$ cat config.mk
export PLATFORM = ihp-sg13g2
export DESIGN_NAME = wd16_pipe_flat
export DESIGN_NICKNAME = d
export VERILOG_FILES = /design/src/rtl/hb2_pkg.sv /design/src/rtl/wd16_pipe_if.sv /design/src/rtl/wd16_pipe_round.sv /design/src/rtl/wd16_pipe.sv /design/src/flat_wrapper.sv
export SDC_FILE = /design/constraint.sdc
export NUM_CORES = 1
export LEC_CHECK = 0
export ABC_AREA = 1
export BUFFER_PORTS_ARGS = -buffer_cell sg13g2_buf_2
export CORE_ASPECT_RATIO = 0.9
export CORE_MARGIN = 17
export CORE_UTILIZATION = 54
export DETAILED_ROUTE_END_ITERATION = 12
export PLACE_DENSITY = 0.77
export SETUP_SLACK_MARGIN = 0.02
export SLEW_MARGIN = 40
export SYNTH_ARGS = -nofsm -noshare
export SYNTH_HDL_FRONTEND = slang
export SYNTH_SLANG_ARGS = --single-unit
$ cat constraint.sdc
create_clock -name clk -period 4.6 [get_ports clk]
set_input_delay 0.23 -clock clk [delete_from_list [all_inputs] [get_ports clk]]
set_output_delay 0.23 -clock clk [all_outputs]
set_load 0.005 [all_outputs]
$ cat src/rtl/hb2_pkg.sv
// Hummingbird-2 WD16 building blocks shared by the keyed-permutation pipeline.
// The 16-bit word is split MSB-first into nibbles: S1 maps bits [15:12],
// S2 maps [11:8], S3 maps [7:4] and S4 maps [3:0].
// The inverse tables and inverse layers are used only when WD16_DECRYPT_EN is defined.
package hb2_pkg;

    localparam int WORD_W = 16;

    localparam logic [3:0] S1 [16] = '{4'h7, 4'hC, 4'hE, 4'h9, 4'h2, 4'h1, 4'h5, 4'hF,
                                       4'hB, 4'h6, 4'hD, 4'h0, 4'h4, 4'h8, 4'hA, 4'h3};
    localparam logic [3:0] S2 [16] = '{4'h4, 4'hA, 4'h1, 4'h6, 4'h8, 4'hF, 4'h7, 4'hC,
                                       4'h3, 4'h0, 4'hE, 4'hD, 4'h5, 4'h9, 4'hB, 4'h2};
    localparam logic [3:0] S3 [16] = '{4'h2, 4'hF, 4'hC, 4'h1, 4'h5, 4'h6, 4'hA, 4'hD,
                                       4'hE, 4'h8, 4'h3, 4'h4, 4'h0, 4'hB, 4'h9, 4'h7};
    localparam logic [3:0] S4 [16] = '{4'hF, 4'h4, 4'h5, 4'h8, 4'h9, 4'h7, 4'h2, 4'h1,
                                       4'hA, 4'h3, 4'h0, 4'hE, 4'h6, 4'hC, 4'hD, 4'hB};

    localparam logic [3:0] S1_INV [16] = '{4'hB, 4'h5, 4'h4, 4'hF, 4'hC, 4'h6, 4'h9, 4'h0,
                                           4'hD, 4'h3, 4'hE, 4'h8, 4'h1, 4'hA, 4'h2, 4'h7};
    localparam logic [3:0] S2_INV [16] = '{4'h9, 4'h2, 4'hF, 4'h8, 4'h0, 4'hC, 4'h3, 4'h6,
                                           4'h4, 4'hD, 4'h1, 4'hE, 4'h7, 4'hB, 4'hA, 4'h5};
    localparam logic [3:0] S3_INV [16] = '{4'hC, 4'h3, 4'h0, 4'hA, 4'hB, 4'h4, 4'h5, 4'hF,
                                           4'h9, 4'hE, 4'h6, 4'hD, 4'h2, 4'h7, 4'h8, 4'h1};
    localparam logic [3:0] S4_INV [16] = '{4'hA, 4'h7, 4'h6, 4'h9, 4'h1, 4'h2, 4'hC, 4'h5,
                                           4'h3, 4'h4, 4'h8, 4'hF, 4'hD, 4'hE, 4'hB, 4'h0};

    function automatic logic [WORD_W-1:0] rotl16(input logic [WORD_W-1:0] x, input int unsigned n);
        return (x << n) | (x >> (WORD_W - n));
    endfunction

    function automatic logic [WORD_W-1:0] sboxLayer(input logic [WORD_W-1:0] x);
        return {S1[x[15:12]], S2[x[11:8]], S3[x[7:4]], S4[x[3:0]]};
    endfunction

    function automatic logic [WORD_W-1:0] invSboxLayer(input logic [WORD_W-1:0] x);
        return {S1_INV[x[15:12]], S2_INV[x[11:8]], S3_INV[x[7:4]], S4_INV[x[3:0]]};
    endfunction

    function automatic logic [WORD_W-1:0] linLayer(input logic [WORD_W-1:0] x);
        return x ^ rotl16(x, 6) ^ rotl16(x, 10);
    endfunction

    // Inverse of 1 + x^6 + x^10 in GF(2)[x]/(x^16 + 1) is 1 + x^2 + x^4 + x^12 + x^14.
    function automatic logic [WORD_W-1:0] invLinLayer(input logic [WORD_W-1:0] x);
        return x ^ rotl16(x, 2) ^ rotl16(x, 4) ^ rotl16(x, 12) ^ rotl16(x, 14);
    endfunction

    function automatic logic [WORD_W-1:0] wdF(input logic [WORD_W-1:0] x);
        return linLayer(sboxLayer(x));
    endfunction

    function automatic logic [WORD_W-1:0] wdFInv(input logic [WORD_W-1:0] x);
        return invSboxLayer(invLinLayer(x));
    endfunction

endpackage

$ cat src/rtl/wd16_pipe_if.sv
// Word/keys/tag bundle for the WD16 pipeline: valid/ready on the input
// and output sides plus the busy indicator.
interface wd16_pipe_if #(
    parameter int NUM_ROUNDS = 4,
    parameter int TAG_W      = 4
);
    logic                                     in_valid;
    logic                                     in_ready;
    logic [hb2_pkg::WORD_W-1:0]               in_data;
    logic [hb2_pkg::WORD_W*NUM_ROUNDS-1:0]    in_keys;
    logic [TAG_W-1:0]                         in_tag;
    logic                                     in_dec;
    logic                                     out_valid;
    logic                                     out_ready;
    logic [hb2_pkg::WORD_W-1:0]               out_data;
    logic [TAG_W-1:0]                         out_tag;
    logic                                     busy;

    modport slave (
        input  in_valid, in_data, in_keys, in_tag, in_dec, out_ready,
        output in_ready, out_valid, out_data, out_tag, busy
    );

    modport master (
        output in_valid, in_data, in_keys, in_tag, in_dec, out_ready,
        input  in_ready, out_valid, out_data, out_tag, busy
    );
endinterface

$ cat src/rtl/wd16_pipe_round.sv
// One combinational WD16 round. Encrypt computes f(s ^ k); the inverse
// direction finv(s) ^ k exists only when WD16_DECRYPT_EN is defined.
module wd16_round
    import hb2_pkg::*;
(
    input  logic [WORD_W-1:0] s_i,
    input  logic [WORD_W-1:0] k_i,
    input  logic              dec_i,
    output logic [WORD_W-1:0] out_o
);

`ifdef WD16_DECRYPT_EN
    // Select forward or inverse round per word.
    always_comb begin
        out_o = wdF(s_i ^ k_i);
        if (dec_i) out_o = wdFInv(s_i) ^ k_i;
    end
`else
    logic unusedDec;
    assign unusedDec = dec_i;

    // Forward round only.
    always_comb begin
        out_o = wdF(s_i ^ k_i);
    end
`endif

endmodule

$ cat src/rtl/wd16_pipe.sv
// Flow-controlled WD16 keyed permutation, one registered stage per round.
// Stage j registers the word entering round j together with the keys still
// needed (held in consumption order, so stage j keeps NUM_ROUNDS-j keys);
// the round logic sits behind each register and the last round drives out_data.
// Optional macro: WD16_DECRYPT_EN adds a per-word inverse (decrypt) mode.
module wd16_pipe
    import hb2_pkg::*;
#(
    parameter int NUM_ROUNDS = 4,
    parameter int TAG_W      = 4
) (
    input  logic        clk,
    input  logic        rst,
    wd16_pipe_if.slave  bus
);

    logic [NUM_ROUNDS-1:0] advance;
    logic [NUM_ROUNDS-1:0] stageValid;
    logic [WORD_W-1:0]     orderedKeys [NUM_ROUNDS];

    // A stage may load when it or any later stage has a hole, or the sink takes the output.
    always_comb begin
        for (int j = 0; j < NUM_ROUNDS; j++) begin
            advance[j] = bus.out_ready;
            for (int m = j; m < NUM_ROUNDS; m++) begin
                if (!stageValid[m]) advance[j] = 1'b1;
            end
        end
    end

    // Reorder incoming keys so entry i is the key consumed by round i in this word's direction.
    always_comb begin
        for (int i = 0; i < NUM_ROUNDS; i++) begin
            orderedKeys[i] = bus.in_keys[WORD_W*i +: WORD_W];
`ifdef WD16_DECRYPT_EN
            if (bus.in_dec) orderedKeys[i] = bus.in_keys[WORD_W*(NUM_ROUNDS-1-i) +: WORD_W];
`endif
        end
    end

`ifndef WD16_DECRYPT_EN
    logic unusedDec;
    assign unusedDec = bus.in_dec;
`endif

    for (genvar j = 0; j < NUM_ROUNDS; j++) begin : g_stage
        logic              validQ;
        logic [WORD_W-1:0] dataQ;
        logic [TAG_W-1:0]  tagQ;
        logic [WORD_W-1:0] keyQ    [NUM_ROUNDS-j];
        logic              srcValid;
        logic [WORD_W-1:0] srcData;
        logic [TAG_W-1:0]  srcTag;
        logic [WORD_W-1:0] srcKeys [NUM_ROUNDS-j];
        logic              stageDec;
        logic [WORD_W-1:0] roundOut;

        if (j == 0) begin : g_src
            assign srcValid = bus.in_valid;
            assign srcData  = bus.in_data;
            assign srcTag   = bus.in_tag;
            for (genvar m = 0; m < NUM_ROUNDS; m++) begin : g_key
                assign srcKeys[m] = orderedKeys[m];
            end
        end else begin : g_src
            assign srcValid = g_stage[j-1].validQ;
            assign srcData  = g_stage[j-1].roundOut;
            assign srcTag   = g_stage[j-1].tagQ;
            for (genvar m = 0; m < NUM_ROUNDS - j; m++) begin : g_key
                assign srcKeys[m] = g_stage[j-1].keyQ[m+1];
            end
        end

        // Stage register: move the upstream word in whenever this stage advances.
        always_ff @(posedge clk or posedge rst) begin
            if (rst) begin
                validQ <= 1'b0;
                dataQ  <= '0;
                tagQ   <= '0;
                for (int m = 0; m < NUM_ROUNDS - j; m++) keyQ[m] <= '0;
            end else if (advance[j]) begin
                validQ <= srcValid;
                if (srcValid) begin
                    dataQ <= srcData;
                    tagQ  <= srcTag;
                    for (int m = 0; m < NUM_ROUNDS - j; m++) keyQ[m] <= srcKeys[m];
                end
            end
        end

`ifdef WD16_DECRYPT_EN
        logic decQ;
        logic srcDec;

        if (j == 0) begin : g_dsrc
            assign srcDec = bus.in_dec;
        end else begin : g_dsrc
            assign srcDec = g_stage[j-1].decQ;
        end

        // Direction bit travels with its word.
        always_ff @(posedge clk or posedge rst) begin
            if (rst) begin
                decQ <= 1'b0;
            end else if (advance[j] && srcValid) begin
                decQ <= srcDec;
            end
        end

        assign stageDec = decQ;
`else
        assign stageDec = 1'b0;
`endif

        wd16_round uRound (
            .s_i   (dataQ),
            .k_i   (keyQ[0]),
            .dec_i (stageDec),
            .out_o (roundOut)
        );

        assign stageValid[j] = validQ;
    end

    assign bus.in_ready  = advance[0];
    assign bus.out_valid = g_stage[NUM_ROUNDS-1].validQ;
    assign bus.out_data  = g_stage[NUM_ROUNDS-1].roundOut;
    assign bus.out_tag   = g_stage[NUM_ROUNDS-1].tagQ;
    assign bus.busy      = |stageValid;

endmodule
$ cat src/flat_wrapper.sv
// flat-port wrapper written by rule: the top's interface ports become plain ports
module wd16_pipe_flat import hb2_pkg::*;
#(
    parameter int NUM_ROUNDS = 4,
    parameter int TAG_W      = 4
)
  (clk, rst, bus_in_valid, bus_in_data, bus_in_keys, bus_in_tag, bus_in_dec, bus_out_ready, bus_in_ready, bus_out_valid, bus_out_data, bus_out_tag, bus_busy);
  wd16_pipe_if #(.NUM_ROUNDS(NUM_ROUNDS), .TAG_W(TAG_W)) bus_i ();
  input  logic clk;
  input  logic rst;
  input wire logic [$bits(bus_i.in_valid)-1:0] bus_in_valid;
  input wire logic [$bits(bus_i.in_data)-1:0] bus_in_data;
  input wire logic [$bits(bus_i.in_keys)-1:0] bus_in_keys;
  input wire logic [$bits(bus_i.in_tag)-1:0] bus_in_tag;
  input wire logic [$bits(bus_i.in_dec)-1:0] bus_in_dec;
  input wire logic [$bits(bus_i.out_ready)-1:0] bus_out_ready;
  output wire logic [$bits(bus_i.in_ready)-1:0] bus_in_ready;
  output wire logic [$bits(bus_i.out_valid)-1:0] bus_out_valid;
  output wire logic [$bits(bus_i.out_data)-1:0] bus_out_data;
  output wire logic [$bits(bus_i.out_tag)-1:0] bus_out_tag;
  output wire logic [$bits(bus_i.busy)-1:0] bus_busy;
  assign bus_i.in_valid = bus_in_valid;
  assign bus_i.in_data = bus_in_data;
  assign bus_i.in_keys = bus_in_keys;
  assign bus_i.in_tag = bus_in_tag;
  assign bus_i.in_dec = bus_in_dec;
  assign bus_i.out_ready = bus_out_ready;
  assign bus_in_ready = bus_i.in_ready;
  assign bus_out_valid = bus_i.out_valid;
  assign bus_out_data = bus_i.out_data;
  assign bus_out_tag = bus_i.out_tag;
  assign bus_busy = bus_i.busy;
  wd16_pipe #(.NUM_ROUNDS(NUM_ROUNDS), .TAG_W(TAG_W)) u_core (.clk(clk), .rst(rst), .bus(bus_i));
endmodule
==> impl_results.html <==
<table>
<tr><th>Metric</th><th>Value</th></tr>
<tr><th colspan="2">Status</th></tr>
<tr><td>Run status</td><td>finished clean</td></tr>
<tr><th colspan="2">Floorplan</th></tr>
<tr><td>Total die area</td><td>59,300 um2</td></tr>
<tr><td>Die H</td><td>233 um</td></tr>
<tr><td>Number of rows created at floorplan</td><td>52</td></tr>
<tr><td>Top Ports</td><td>112</td></tr>
<tr><td>Tap cell count</td><td>0</td></tr>
<tr><td>Core area</td><td>43,300 um2</td></tr>
<tr><td>Starting utilization of the core area</td><td>54.7%</td></tr>
<tr><td>Horiz. Die Dim</td><td>255 um</td></tr>
<tr><th colspan="2">Clocking</th></tr>
<tr><td>Insertion delay of the later-clocked pin in the worst-skew pair</td><td>290 ps</td></tr>
<tr><td>TritonCTS clock tree</td><td>done</td></tr>
<tr><td>CTS buffer count</td><td>40</td></tr>
<tr><td>Number of cells upsized or downsized after cts</td><td>0</td></tr>
<tr><td>Number of setup buffers added after CTS</td><td>0</td></tr>
<tr><td>Cell at the root of the clock tree</td><td>sg13g2_buf_8</td></tr>
<tr><td>Total number of H-tree levels</td><td>3</td></tr>
<tr><td>Hold-fix buffer count after cts</td><td>0</td></tr>
<tr><td>Clock slew at the register clock pins of the worst setup and hold paths</td><td>20 ps</td></tr>
<tr><td>Clock tree buffer depth</td><td>3</td></tr>
<tr><td>Number of clock sinks seen by CTS</td><td>244</td></tr>
<tr><th colspan="2">Routing</th></tr>
<tr><td>Number of nets with antenna violations after detailed routing</td><td>0</td></tr>
<tr><td>Count of TritonRoute iterations in the first routing pass</td><td>5</td></tr>
<tr><td>Via density</td><td>5.81</td></tr>
<tr><td>Drt wl/cell</td><td>22.5 um</td></tr>
<tr><td>Detailed Route Iter0 Violations</td><td>465</td></tr>
<tr><td>Routed vias</td><td>9,916</td></tr>
<tr><td>Post-detailed-routing wire length</td><td>38,500 um</td></tr>
<tr><td>Drt drc</td><td>0</td></tr>
<tr><th colspan="2">GRT</th></tr>
<tr><td>Busiest layer in global routing</td><td>Metal2</td></tr>
<tr><td>Global-route wire length before repair</td><td>62,800 um</td></tr>
<tr><td>Number of antenna violations at the first check in global routing</td><td>0</td></tr>
<tr><td>Total grt overflow</td><td>0</td></tr>
<tr><td>Overall Global Routing Usage</td><td>8.59%</td></tr>
<tr><td>Global-route track usage on Metal4</td><td>0.110%</td></tr>
<tr><td>Number of global-route vias before repair</td><td>10,275</td></tr>
<tr><td>Fraction of Metal2 tracks used by global routing</td><td>20.4%</td></tr>
<tr><td>Pin count of the biggest net entering global routing</td><td>9</td></tr>
<tr><td>Metal3 layer usage reported by global route</td><td>14.4%</td></tr>
<tr><th colspan="2">Logic synthesis</th></tr>
<tr><td>Most numerous cell types in the synthesized netlist</td><td>391 x sg13g2_nand2_1, 244 x sg13g2_dfrbpq_1, 139 x sg13g2_inv_1</td></tr>
<tr><td>Area fraction of the dominant cell type after synthesis</td><td>50.5%</td></tr>
<tr><td>Total standard cell area after synthesis</td><td>23,700 um2</td></tr>
<tr><td>Most common cell in the netlist</td><td>sg13g2_nand2_1</td></tr>
<tr><td>Distinct cell type count of the synthesized netlist</td><td>27</td></tr>
<tr><td>Number of flip-flops and latches in the synthesized netlist</td><td>244</td></tr>
<tr><td>Leading register cell type out of synthesis</td><td>sg13g2_dfrbpq_1</td></tr>
<tr><td>Warnings, synthesis</td><td>1</td></tr>
<tr><td>Gate count after technology mapping</td><td>1,501</td></tr>
<tr><td>Syn Nets</td><td>1,590</td></tr>
<tr><td>Cell type with the largest total area after synthesis</td><td>sg13g2_dfrbpq_1</td></tr>
<tr><td>Synth top area cells</td><td>sg13g2_dfrbpq_1 50%, sg13g2_nand2_1 12%, sg13g2_mux2_1 6.8%, sg13g2_xnor2_1 5.8%, sg13g2_nand3_1 4.7%</td></tr>
<tr><td>Share of the yosys chip area belonging to registers</td><td>50.5%</td></tr>
<tr><td>Post-synthesis average cell area</td><td>15.8 um2</td></tr>
<tr><th colspan="2">Cells and area</th></tr>
<tr><td>Final core utilization</td><td>61.6%</td></tr>
<tr><td>Fill cell total of the finished layout</td><td>2,144</td></tr>
<tr><td>Diode count</td><td>0</td></tr>
<tr><td>Area used by multi-input combinational logic</td><td>10,500 um2</td></tr>
<tr><td>Share of layout cells above drive strength 1</td><td>10.7%</td></tr>
<tr><td>Sequential cell area in the final layout</td><td>12,000 um2</td></tr>
<tr><td>Final nets</td><td>1,797</td></tr>
<tr><td>Area added between synthesis and finish</td><td>12.7%</td></tr>
<tr><th colspan="2">STA</th></tr>
<tr><td>Share of the clock period used by the worst path</td><td>41.6%</td></tr>
<tr><td>Measured slew at the worst slew-check pin</td><td>319 ps</td></tr>
<tr><td>Unrepaired setup endpoints after global routing</td><td>false</td></tr>
<tr><td>Final hold slack</td><td>119 ps</td></tr>
<tr><td>Achievable Freq</td><td>0.522 GHz</td></tr>
<tr><td>Minimum period implied by the final worst setup slack</td><td>1920 ps</td></tr>
<tr><td>Setup clock skew after layout</td><td>7.19 ps</td></tr>
<tr><td>Setup tns final</td><td>0 ps</td></tr>
<tr><td>Worst setup margin</td><td>2680 ps</td></tr>
<tr><td>Max-Slew Margin vs Limit</td><td>87.3%</td></tr>
<tr><td>Max-fanout violation count</td><td>0</td></tr>
<tr><td>Total setup violations reported at the end of the flow</td><td>0</td></tr>
<tr><td>Final hold violation count</td><td>0</td></tr>
<tr><td>Max-slew violation count</td><td>0</td></tr>
<tr><th colspan="2">Placement</th></tr>
<tr><td>RD Place Congestion</td><td>0.533</td></tr>
<tr><td>Minimum setup slack after placement</td><td>2580 ps</td></tr>
<tr><td># port buffers</td><td>110</td></tr>
<tr><td>Final HPWL DP</td><td>30,700 um</td></tr>
<tr><th colspan="2">Run</th></tr>
<tr><td>Max_cap viols</td><td>0</td></tr>
<tr><th colspan="2">Worst setup path</th></tr>
<tr><td>Endpoint required time on the critical path</td><td>4370 ps</td></tr>
<tr><td>Critical Setup Path Class</td><td>flip-flop to output pin</td></tr>
<tr><td>Startpoint kind of the worst setup timing path</td><td>flip-flop</td></tr>
<tr><td>Worst path arrival time</td><td>1690 ps</td></tr>
<tr><td>Critical Path End Type</td><td>output pin</td></tr>
<tr><td>Maximum fanout encountered on the critical timing path</td><td>4</td></tr>
<tr><th colspan="2">Hold path</th></tr>
<tr><td>Tightest Hold Check Type</td><td>primary input to flip-flop</td></tr>
</table>
==> worst paths after layout <==
path | start | to | slack, ps | cells past startpoint
min in group asynchronous | rst | u_core.g_stage[0].keyQ[3] | 230 | 2
min reg2reg | u_core.bus.out_tag[0] | u_core.bus.out_tag[0] | 290 | 2
max reg2reg | u_core.bus.out_valid | u_core.g_stage[0].keyQ[9] | 2710 | 10
max in group asynchronous | rst | u_core.g_stage[0].keyQ[23] | 3050 | 8
max | u_core.g_stage[3].dataQ[14] | bus_out_data[7] | 2680 | 9
min | bus_in_keys[56] | u_core.g_stage[0].keyQ[8] | 120 | 3
==> cells in the final DEF (no fill, tap or decap), types with 32 or more instances in the layout <==
master	count
sg13g2_a21oi_1	83
sg13g2_buf_1	97
sg13g2_buf_16	32
sg13g2_buf_2	110
sg13g2_dfrbpq_1	244
sg13g2_inv_1	139
sg13g2_mux2_1	89
sg13g2_nand2_1	391
sg13g2_nand3_1	124
sg13g2_nor2_1	89
sg13g2_o21ai_1	82
sg13g2_xnor2_1	95
sg13g2_xor2_1	51
==> kinds of logic after synthesis <==
group / share of synthesized area [%]
multiplexers: 6.90
buffers and inverters: 5.01
AO/OA/AOI/OAI: 7.18
flip-flops: 50.5
AND/OR/NAND/NOR: 21.5
XOR/XNOR: 8.95
==> per-stage QoR <==
| step | std cells | cell area [um2] |
|---|---|---|
| floorplan | 1501 | 23700 |
| global placement | 1666 | 25000 |
| finish | 1708 | 26700 |
| CTS | 1708 | 26700 |
| detailed placement | 1666 | 25000 |
| global route | 1708 | 26700 |
==> area by class of cell <==
class | count | area share (%)
flip-flops and latches | 244 | 44.8
multi-input cells | 1069 | 39.5
repair buffers | 207 | 6.38
clock buffers | 41 | 6.24
inverters | 146 | 3.03
clock inverters | 1 | 0.0408
==> routing by layer <==
| layer | routed length, um | vias to the layer above |
|---|---|---|
| Metal3 | 17600 | 148 |
| Metal2 | 20200 | 4335 |
| Metal5 | 0 | - |
| Metal1 | - | 5433 |
| Metal4 | 722 | 0 |
==> worst max-delay path, cell delays in order, from the launching register on <==
cell	delay, ps
sg13g2_dfrbpq_1	200
sg13g2_xor2_1	270
sg13g2_inv_1	140
sg13g2_nor2_1	120
sg13g2_nor2_1	60
sg13g2_nor2b_1	90
sg13g2_a21oi_1	130
sg13g2_xnor2_1	170
sg13g2_xnor2_1	130
sg13g2_buf_2	100
==> state kept, by name, summed over array words and instances, names as in the netlist <==
signal and cells:
u_core.bus.out_tag 4, u_core.bus.out_valid 1, u_core.g_stage.dataQ 64, u_core.g_stage.keyQ 144
u_core.g_stage.srcKeys 16, u_core.g_stage.tagQ 12, u_core.g_stage.validQ 3
Power is not shown: default switching activity piles up to over one toggle a cycle in this logic, so the estimate is an artifact.
